[config.mk]
export PLATFORM = asap7
export DESIGN_NAME = bnn_stream_popcount
export DESIGN_NICKNAME = d
export VERILOG_FILES = /design/src/rtl/bnn_stream_popcount.sv
export SDC_FILE = /design/constraint.sdc
export NUM_CORES = 1
export LEC_CHECK = 0
export ABC_AREA = 0
export BUFFER_PORTS_ARGS = -buffer_cell BUFx4_ASAP7_75t_R
export CORE_MARGIN = 2.5
export CORE_UTILIZATION = 35
export CORNER = TC
export CTS_CLUSTER_SIZE = 40
export DETAILED_ROUTE_END_ITERATION = 10
export PLACE_DENSITY_LB_ADDON = 0.1
export SYNTH_ARGS = -nofsm -noshare
export SYNTH_HDL_FRONTEND = slang
export SYNTH_SLANG_ARGS = --single-unit
export TNS_END_PERCENT = 100
[constraint.sdc]
# times in ps, capacitances in fF
create_clock -name clk -period 5090 [get_ports clk]
set_clock_uncertainty 15 [all_clocks]
set_input_delay 509 -clock clk [delete_from_list [all_inputs] [get_ports clk]]
set_output_delay 509 -clock clk [all_outputs]
set_load 10 [all_outputs]
[src/rtl/bnn_stream_popcount.sv]
// Streaming BNN dot-product: accumulates XNOR popcounts over an N-bit vector split
// into XLEN-bit words, then emits the signed score 2*popcount-N or a thresholded bit.
module bnn_stream_popcount #(
    parameter int XLEN  = 32,
    parameter int CNT_W = 16
) (
    input  logic            clk,
    input  logic            reset,
    input  logic            cfg_ms_we,
    input  logic            cfg_at_we,
    input  logic [XLEN-1:0] cfg_wdata,
    input  logic            en_threshold,
    input  logic            in_valid,
    output logic            in_ready,
    input  logic [XLEN-1:0] in_data,
    output logic            out_valid,
    input  logic            out_ready,
    output logic [XLEN-1:0] out_data,
    output logic            busy
);

    typedef enum logic [1:0] {
        IDLE  = 2'd0,
        ACCUM = 2'd1,
        DONE  = 2'd2
    } state_t;

    state_t                  state;
    logic [CNT_W-1:0]        matrix_size;
    logic signed [XLEN-1:0]  act_threshold;
    logic [CNT_W-1:0]        acc;
    logic [CNT_W-1:0]        remaining;
    logic                    mode_act;

    logic                    accept;
    logic [CNT_W-1:0]        rem_cur;
    logic [CNT_W-1:0]        k;
    logic [CNT_W-1:0]        pop;
    logic [CNT_W-1:0]        acc_next;
    logic [CNT_W-1:0]        rem_next;
    logic                    mode_cur;
    logic signed [CNT_W+1:0] score;
    logic signed [XLEN-1:0]  score_ext;
    logic [XLEN-1:0]         result;
    logic                    ms_legal;

    assign in_ready  = (state != DONE);
    assign out_valid = (state == DONE);
    assign busy      = (state != IDLE);
    assign accept    = in_valid & in_ready;

    // The first word of a vector starts from a fresh count of N and the live mode input.
    assign rem_cur  = (state == IDLE) ? matrix_size : remaining;
    assign mode_cur = (state == IDLE) ? en_threshold : mode_act;
    assign k        = (rem_cur > CNT_W'(XLEN)) ? CNT_W'(XLEN) : rem_cur;

    // NOTE: every always_comb output gets a default first so no latch can be inferred.
    always_comb begin
        pop = '0;
        for (int i = 0; i < XLEN; i++) begin
            if (CNT_W'(i) < k)
                pop = pop + {{(CNT_W-1){1'b0}}, ~in_data[i]};
        end
    end

    assign acc_next  = ((state == IDLE) ? '0 : acc) + pop;
    assign rem_next  = rem_cur - k;
    assign score     = $signed({1'b0, acc_next, 1'b0}) - $signed({2'b00, matrix_size});
    assign score_ext = {{(XLEN-CNT_W-2){score[CNT_W+1]}}, score};
    assign result    = mode_cur ? {{(XLEN-1){1'b0}}, (score_ext >= act_threshold)}
                                : score_ext;
    assign ms_legal  = (cfg_wdata[XLEN-1:CNT_W] == '0) && (cfg_wdata[CNT_W-1:0] != '0);

    // NOTE: sequential state uses non-blocking assignments so all registers update together.
    always_ff @(posedge clk or posedge reset) begin
        if (reset) begin
            state         <= IDLE;
            matrix_size   <= CNT_W'(9);
            act_threshold <= '0;
            acc           <= '0;
            remaining     <= CNT_W'(9);
            mode_act      <= 1'b0;
            out_data      <= '0;
        end else begin
            case (state)
                IDLE: begin
                    if (accept) begin
                        mode_act  <= en_threshold;
                        acc       <= acc_next;
                        remaining <= rem_next;
                        if (rem_next == '0) begin
                            state    <= DONE;
                            out_data <= result;
                        end else begin
                            state <= ACCUM;
                        end
                    end else if (cfg_ms_we) begin
                        if (ms_legal)
                            matrix_size <= cfg_wdata[CNT_W-1:0];
                    end else if (cfg_at_we) begin
                        act_threshold <= cfg_wdata;
                    end
                end
                ACCUM: begin
                    if (accept) begin
                        acc       <= acc_next;
                        remaining <= rem_next;
                        if (rem_next == '0) begin
                            state    <= DONE;
                            out_data <= result;
                        end
                    end
                end
                DONE: begin
                    if (out_ready) begin
                        state    <= IDLE;
                        acc      <= '0;
                        out_data <= '0;
                    end
                end
                default: state <= IDLE;
            endcase
        end
    end

endmodule

==> run_results.csv, run 1 <==
group,metric,value,unit
grt,grt_pass1_wl,5.61,mm
timing,timing.fmax,0.378,GHz
worst_setup_path,slowest_stage,"FAx1",
finish,n_antenna_cell,0,
finish,drive_gt1_share,35.6,%
cts,htreeDepth,3,
logic_synthesis,yosysSeqAreaShare,26.1,%
place,hpwl,2.93,mm
timing,rsz0062_at_grt,"false",
cts,cts_hold_buffers,0,
logic_synthesis,synthFlopType,"DFFASRHQNx1",
routing,wirelength,3.75,mm
worst_setup_path,critical-path-top-delay-family,"adder cells",
timing,hold_viol,0,
worst_setup_path,max_stage_delay,101,ps
timing,post-route-min-period,2643,ps
grt,grtUsagem3,13.2,%
worst_hold_path,holdPathEnd,"out_data[7]",
worst_setup_path,cp_max_fo,4,
cts,root_buffer,"BUFx4",
grt,busiest_layer,"M2",
place,post_dp_cell_area,161,sq um
grt,grt_use_m4,1.95,%
routing,vias_per_cell,7.78,
finish,final_core_util,39.3,%
floorplanning,start_util,35.5,%
worst_setup_path,r2r_setup_slack,2487,ps
worst_setup_path,startpoint,"in_data[1]",
cts,ctsResizeCount,0,
cts,cts_buffers,9,
logic_synthesis,postSynthAreaPerCell,0.129,sq um
routing,drt_first_pass_iters,4,
floorplanning,die_x,25.5,um
timing,slew_viol_final,0,
grt,grt_pass1_vias,9867,
finish,regArea,38.3,sq um
routing,vias,11200,
floorplanning,die_y,25.5,um
cts,postCtsSetupRepairBufs,0,
worst_setup_path,critPathLaunchType,"input pin",
worst_hold_path,hp-start,"out_data[7]",
floorplanning,ioPinCount,106,
worst_setup_path,rr_endpoint,"out_data[0]",
logic_synthesis,synth.ff_latch_count,101,
worst_setup_path,worst_path_most_repeated_cell,"FAx1",
timing,fin_crit_sh,51.9,%
cts,cts_tree,"built",
floorplanning,dieArea,650,sq um
worst_setup_path,cp_num_buf_inv,14,
worst_hold_path,min_delay_path_depth,1,
logic_synthesis,syn_inst,1135,
place,gp_congestion,0.556,
timing,setup_tns,0,ps
status,status,"finished clean",
grt,grt.overflow.total,0,
grt,grt_max_degree,67,
finish,stdcell_area,163,sq um
finish,fillers,2095,
cts,cts.path.max_buffers,2,
grt,grtUsagem2,16.1,%
logic_synthesis,syn-cell-area,147,sq um
flow_run,cap_violations,0,
finish,multi_input_area,97.6,sq um
timing,setup-violations-final,0,
finish,syn2layout_area_growth,10.7,%
worst_setup_path,reg2reg_depth,66,
logic_synthesis,async_flop_share,100,%
timing,maxSlewHeadroom,34.5,%
timing,worst_hold_slack,40.7,ps
floorplanning,num_rows,75,
routing,antenna_left,0,
worst_setup_path,required,5127,ps
place,port_buffers,105,
floorplanning,core,413,sq um
worst_setup_path,path_class,"input pin to flip-flop",
worst_setup_path,crit-reg2reg-launch,"state[0]",
routing,drc_errors,0,
worst_setup_path,end_kind,"flip-flop",
routing,wl_per_cell,2.61,um
logic_synthesis,synth_cell_type_count,54,
worst_hold_path,hold_class,"flip-flop to flip-flop",
logic_synthesis,ys_warn_count,1,
cts,clk_pin_slew,31,ps
worst_setup_path,arrival,2680,ps
finish,fin_nets,1375,
grt,grt_usage,6.72,%
routing,drt_iter0_markers,295,
cts,clk_latency,69,ps
cts,clock_sinks,101,
timing,tightest_slew,210,ps
-- worst reg2reg max path, delay by kind of cell (launching register included) --
| family | cells | stage delay [ps] |
|---|---|---|
| xor gates and xnor gates | 8 | 317 |
| AOI/OAI and AO/OA | 14 | 453 |
| buffers and inverters | 14 | 386 |
| adders and majority gates | 18 | 964 |
| DFF | 1 | 71 |
| and+or+nand+nor | 12 | 381 |
-- layout make-up --
type / instances / area share, %
well taps: 150 / 2.69
flip-flops and latches: 101 / 23.5
tie cells: 101 / 2.72
clock buffers: 12 / 0.780
clock inverters: 4 / 0.350
multi-input cells: 848 / 60.1
inverters: 108 / 2.95
repair buffers: 111 / 6.91
-- metal layers --
layer,up-vias,wire length (um)
M7,-,0
M5,0,119
M6,0,0
M1,4148,-
M3,521,1810
M2,6377,1520
M4,114,297
-- flip-flops by register name, summed over array words and instances (netlist names) --
signal	count
matrix_size	16
mode_act	1
out_data	18
act_threshold	32
state	2
remaining	16
acc	16
-- synthesized netlist by cell type (9+ instances only) --
| cell | number | share of area [%] |
|---|---|---|
| OAI22x1 | 19 | 1.9 |
| OA21x2 | 88 | 6.1 |
| AO31x2 | 9 | 1.4 |
| OA211x2 | 31 | 2.5 |
| NAND2x1 | 79 | 4.7 |
| OR4x1 | 18 | 1.3 |
| AOI211x1 | 13 | 1.5 |
| OR5x1 | 12 | 0.95 |
| NOR2x1 | 48 | 2.9 |
| OR2x2 | 28 | 1.7 |
| AND3x1 | 55 | 3.3 |
| OR3x1 | 43 | 2.6 |
| DFFASRHQNx1 | 101 | 26 |
| AND4x1 | 31 | 2.2 |
| MAJx2 | 26 | 2.3 |
| XOR2x2 | 19 | 2.1 |
| XNOR2x2 | 46 | 5.0 |
| BUFx2 | 59 | 2.9 |
| INVx1 | 107 | 3.2 |
| AOI21x1 | 21 | 1.7 |
| AND2x2 | 48 | 2.9 |
| FAx1 | 24 | 3.3 |
| OAI21x1 | 15 | 1.2 |
| BUFx3 | 14 | 0.83 |
| AO32x1 | 15 | 1.2 |
| AO21x1 | 77 | 4.6 |
-- placed cells by master (no fill, tap or decap), drive strengths merged, types with 49 or more instances in the layout --
master     synthesis  final
AO21              80     80
TIEHI              1    101
AND2              49     49
OA21              88     88
AND3              56     56
DFFASRHQN        101    101
INV              108    111
NAND2             81     81
BUF               77    123
XNOR2             54     54
-- worst max path at each step --
stage | end | cells past startpoint
after floorplan | out_data[0] | 58
after global placement | out_data[0] | 59
after detailed placement | out_data[0] | 59
after CTS | out_data[0] | 59
after global routing | out_data[0] | 59
final | out_data[0] | 59
-- metrics by stage --
step,setup WS (ps),std cells
after detailed placement,2370,1419
after global routing,2347,1435
after global placement,2393,1419
after floorplan,2530,1235
final,2447,1435
after CTS,2440,1435
-- logic make-up after synthesis --
group	after synthesis	synth area share, %
and+or+nand+nor	387	24.8
AOI/OAI and AO/OA	336	27.7
buffers and inverters	185	7.46
DFF	101	26.1
xor gates and xnor gates	75	8.29
adders and majority gates	50	5.66
other	1	0.0298
Power of run 1 is not shown: default switching activity piles up to over one toggle a cycle in this logic, so the estimate is an artifact.
==> run 2: changes to the inputs <==
==> constraint.sdc (replaced) <==
# times in ps, capacitances in fF
create_clock -name clk -period 2250 [get_ports clk]
set_clock_uncertainty 15 [all_clocks]
set_input_delay 225 -clock clk [delete_from_list [all_inputs] [get_ports clk]]
set_output_delay 225 -clock clk [all_outputs]
set_load 10 [all_outputs]
==> run 2 against run 1 <==
  * Final area grew 5.5%
  * Sequential cell count is the same
  * Sequential share of layout area shrank 1.2 points
  * Die area is the same
  * Critical path type is now flip-flop to flip-flop
  * Critical endpoint unchanged
==> run_results.csv, run 2 (synthesis results as in run 1) <==
group,metric,value,unit
timing,setup_tns,0,ps
worst_setup_path,max_stage_delay,80,ps
cts,clock_sinks,101,
worst_setup_path,cp_max_fo,5,
floorplanning,core,413,sq um
grt,grtUsagem3,14.3,%
routing,vias_per_cell,7.58,
worst_setup_path,arrival,2275,ps
place,gp_congestion,0.543,
finish,top_register,"act_threshold",
finish,fin_nets,1471,
cts,root_buffer,"BUFx4",
timing,maxSlewHeadroom,31.3,%
timing,fin_crit_sh,99.3,%
grt,grt_max_degree,65,
cts,cts_tree,"built",
finish,syn2layout_area_growth,16.7,%
cts,cts.path.max_buffers,2,
floorplanning,die_y,25.5,um
finish,n_antenna_cell,0,
worst_setup_path,reg2reg_depth,68,
grt,grt_pass1_wl,5.84,mm
worst_setup_path,path_class,"flip-flop to flip-flop",
place,post_dp_cell_area,166,sq um
finish,stdcell_area,172,sq um
status,status,"finished clean",
worst_hold_path,holdPathEnd,"out_data[6]",
timing,rsz0062_at_grt,"true",
timing,timing.fmax,0.447,GHz
cts,cts_hold_buffers,0,
cts,cts_buffers,9,
finish,final_cells,1531,
routing,antenna_left,0,
timing,slew_viol_final,0,
cts,clk_latency,70,ps
worst_setup_path,required,2290,ps
grt,grt.overflow.total,0,
routing,drt_first_pass_iters,4,
floorplanning,dieArea,650,sq um
floorplanning,num_rows,75,
timing,setup-violations-final,0,
finish,drive_gt1_share,40.9,%
timing,hold_viol,0,
routing,drt-m2-wl,1.57,mm
worst_setup_path,r2r_setup_slack,15,ps
flow_run,cap_violations,0,
floorplanning,start_util,35.5,%
routing,wirelength,3.89,mm
cts,htreeDepth,3,
floorplanning,ioPinCount,106,
worst_hold_path,hp-start,"out_data[6]",
cts,clk_pin_slew,32,ps
routing,drt_iter0_markers,290,
place,port_buffers,105,
finish,largest_reg_flops,32,
grt,busiest_layer,"M2",
routing,drc_errors,0,
timing,tightest_slew,220,ps
worst_setup_path,worst_path_most_repeated_cell,"FAx1",
finish,layout_commonest_cell,"BUFx4",
worst_setup_path,rr_endpoint,"out_data[0]",
grt,grt_use_m4,1.87,%
routing,route.m4.wl,257,um
worst_setup_path,crit-reg2reg-launch,"state[1]",
routing,vias,11600,
finish,final_cell_mix,"114 x BUFx4, 101 x INVx1, 101 x DFFASRHQNx1, 101 x TIEHIx1, 99 x BUFx3",
worst_setup_path,critical-path-top-delay-family,"adder cells",
routing,route.m3.wl,1.93,mm
place,dp.cells,1474,
place,hpwl,3.11,mm
routing,wl_per_cell,2.54,um
grt,grtUsagem2,16.3,%
worst_setup_path,slowest_stage,"DFFASRHQNx1",
worst_setup_path,end_kind,"flip-flop",
worst_hold_path,min_delay_path_depth,1,
timing,post-route-min-period,2235,ps
worst_hold_path,hold_class,"flip-flop to flip-flop",
grt,grt_pass1_vias,10200,
worst_setup_path,critPathLaunchType,"flip-flop",
floorplanning,die_x,25.5,um
grt,grt_usage,7.01,%
finish,top_regs,"act_threshold x32, out_data x18",
worst_setup_path,cp_num_buf_inv,17,
## run 2: changes by cell type in the layout (fill, tap and decap cells not counted), sizes merged
cell,previous run,this run
BUF,123,217
INV,111,113
## run 2: cell type report
type,instances,area (sq um)
Fill cell,2151,242
Multi-Input combinational cell,848,98.0
Sequential cell,101,38.3
Timing Repair Buffer,207,19.7
Inverter,108,4.91
Tie cell,101,4.42
Tap cell,150,4.37
Clock buffer,10,1.09
Clock inverter,6,0.758
## run 2: stage by stage
stage | worst slack, ps | util, % | hold WS (ps)
after floorplan | -80.2 | - | 40.1
after global placement | -40.2 | 40.1 | 42.0
after detailed placement | -76.7 | 40.1 | 42.9
after CTS | 0.868 | 41.0 | 41.3
after global routing | -88.3 | 41.5 | 42.7
final | 15.0 | 41.5 | 40.9
## run 2: timing repair
action,4_1_cts,5_1_grt
hold endpoints to repair,0,0
setup buffers,20,20
pin swaps,24,38
cloned,1,0
setup endpoints to repair,1,1
gates resized for setup,2,7
## run 2: worst register-to-register path, delay by kind of cell (launching register included)
| family | cells | stage delay, ps |
|---|---|---|
| flip-flops | 1 | 80 |
| AO/OA/AOI/OAI | 14 | 382 |
| buffers and inverters | 17 | 351 |
| adder cells (fa/ha/maj) | 19 | 867 |
| XOR/XNOR | 7 | 264 |
| AND/OR/NAND/NOR | 11 | 262 |
## run 2: metal layers
layer / vias up / part of all wire, %
M7: - / 0
M6: 0 / 0
M5: 0 / 3.3
M4: 104 / 6.6
M3: 504 / 50
M2: 6657 / 40
M1: 4340 / -
## run 2: how the worst max path moves through the flow
stage | depth (start not counted) | start | end
after floorplan | 68 | state[1] | out_data[0]
after global placement | 67 | state[1] | out_data[0]
after detailed placement | 67 | state[1] | out_data[0]
after CTS | 67 | state[1] | out_data[0]
after global routing | 68 | state[1] | out_data[0]
final | 68 | state[1] | out_data[0]
Power of run 2 is left out for the same reason.
==> run 3: changes to the inputs <==
==> constraint.sdc (replaced) <==
# times in ps, capacitances in fF
create_clock -name clk -period 2180 [get_ports clk]
set_clock_uncertainty 15 [all_clocks]
set_input_delay 218 -clock clk [delete_from_list [all_inputs] [get_ports clk]]
set_output_delay 218 -clock clk [all_outputs]
set_load 10 [all_outputs]
==> run 3 against run 2 <==
  * Hold slack worse by 0.98 ps
  * Final area up 1.8%
  * Final cell count up 1.5%
  * Die area unchanged
  * The flow now finishes with violations (setup timing)
  * Register-to-register slack worse by 42 ps
==> run_results.csv, run 3 (synthesis results as in run 1) <==
group,metric,value,unit
status,status,"complete, but fails checks",
status,violations,"setup timing",
worst_hold_path,hp-start,"out_data[4]",
timing,setup_ws,-27.3,ps
worst_setup_path,startpoint,"state[1]",
finish,largest_reg_flops,32,
finish,syn2layout_area_growth,18.9,%
cts,cts.path.max_buffers,2,
cts,cts_tree,"built",
worst_setup_path,max_stage_delay,75,ps
place,gp_congestion,0.553,
cts,clk_pin_slew,40,ps
worst_setup_path,path_class,"flip-flop to flip-flop",
timing,fin_crit_sh,101,%
cts,clock_sinks,101,
worst_setup_path,end_kind,"flip-flop",
place,dp_slack,-68.9,ps
floorplanning,start_util,35.5,%
worst_setup_path,crit-reg2reg-launch,"state[1]",
finish,layout_commonest_cell,"BUFx3",
worst_setup_path,slowest_stage,"DFFASRHQNx1",
finish,drive_gt1_share,41.9,%
cts,cts_hold_buffers,0,
worst_hold_path,hold_class,"flip-flop to flip-flop",
grt,grt.overflow.total,0,
floorplanning,num_rows,75,
worst_setup_path,critPathLaunchType,"flip-flop",
routing,vias,11700,
grt,grtUsagem3,14.3,%
finish,top_register,"act_threshold",
timing,rsz0062_at_grt,"true",
timing,slew_viol_final,0,
place,port_buffers,105,
worst_setup_path,reg2reg_depth,69,
worst_hold_path,min_delay_path_depth,1,
routing,wirelength,3.87,mm
floorplanning,core,413,sq um
worst_setup_path,worst_path_most_repeated_cell,"FAx1",
worst_setup_path,arrival,2247,ps
grt,grt_pass1_vias,10400,
cts,root_buffer,"BUFx4",
cts,clk_latency,73,ps
finish,top_regs,"act_threshold x32, out_data x18",
routing,vias_per_cell,7.56,
timing,maxSlewHeadroom,26.0,%
grt,grt_max_degree,71,
grt,grt_pass1_wl,5.87,mm
cts,cts_buffers,9,
finish,n_antenna_cell,0,
grt,grt_use_m4,1.44,%
routing,drt_first_pass_iters,4,
timing,timing.fmax,0.453,GHz
finish,final_cell_mix,"120 x BUFx3, 114 x BUFx4, 101 x INVx1, 101 x DFFASRHQNx1, 101 x TIEHIx1",
grt,busiest_layer,"M2",
finish,fillers,2200,
timing,post-route-min-period,2207,ps
floorplanning,die_x,25.5,um
place,hpwl,3.13,mm
finish,fin_nets,1494,
floorplanning,ioPinCount,106,
cts,htreeDepth,3,
grt,grt_usage,7.02,%
worst_setup_path,cp_max_fo,7,
timing,setup_tns,-27.3,ps
timing,tightest_slew,237,ps
timing,setup-violations-final,1,
worst_setup_path,required,2220,ps
routing,drt_iter0_markers,228,
floorplanning,die_y,25.5,um
flow_run,cap_violations,0,
routing,drc_errors,0,
timing,hold_viol,0,
routing,wl_per_cell,2.49,um
routing,antenna_left,0,
floorplanning,dieArea,650,sq um
grt,grtUsagem2,16.7,%
run 3: cell types whose count changed in the layout (fill, tap and decap cells not counted), sizes merged:
cell and change:
BUF +22, CKINVDC +4, INV -3
run 3: routing by layer:
metal	share of wire [%]	routed length [um]
M2	41	1580
M3	49	1900
M4	6.5	252
M5	3.3	128
M6	0	0
M7	0	0
run 3: final timing paths:
check | slack, ps | end
worst max-delay path | -27 | out_data[0]
worst min-delay path | 40 | out_data[4]
min in group asynchronous | 152 | remaining[13]
worst max register to register | -27 | out_data[0]
max in group asynchronous | 1839 | act_threshold[6]
worst min register to register | 40 | out_data[4]
run 3: repair_timing:
item / 4_1_cts / 5_1_grt
endpoints found under the setup margin: 1 / 1
gates resized for setup: 5 / 2
pin swaps: 34 / 35
setup buffers: 17 / 11
run 3: through the flow:
step           hold slack, ps  utilization [%]  instances  cell area, sq um
6_report                 40.0             42.3       1554               175
3_5_place_dp             42.4             40.9       1510               169
5_1_grt                  41.5             42.3       1554               175
3_3_place_gp             42.2             40.9       1510               169
2_1_floorplan            40.1                -       1235               151
4_1_cts                  40.5             42.0       1543               174
run 3: layout make-up:
type                            count  area [sq um]  area share, %
Tie cell                          101          4.42           2.53
Clock buffer                        9         0.919          0.526
Tap cell                          150          4.37           2.50
Multi-Input combinational cell    848          98.0           56.1
Sequential cell                   101          38.3           21.9
Inverter                          108          4.90           2.80
Clock inverter                      7          1.85           1.06
Timing Repair Buffer              230          21.9           12.6
run 3: critical path, delay by kind of cell (launching register included):
kind | cells | cell delay (ps)
AOI/OAI and AO/OA | 14 | 379
buffers and inverters | 17 | 346
xor gates and xnor gates | 8 | 293
adders and majority gates | 18 | 811
and+or+nand+nor | 12 | 266
DFF | 1 | 75
Power of run 3 is left out for the same reason.
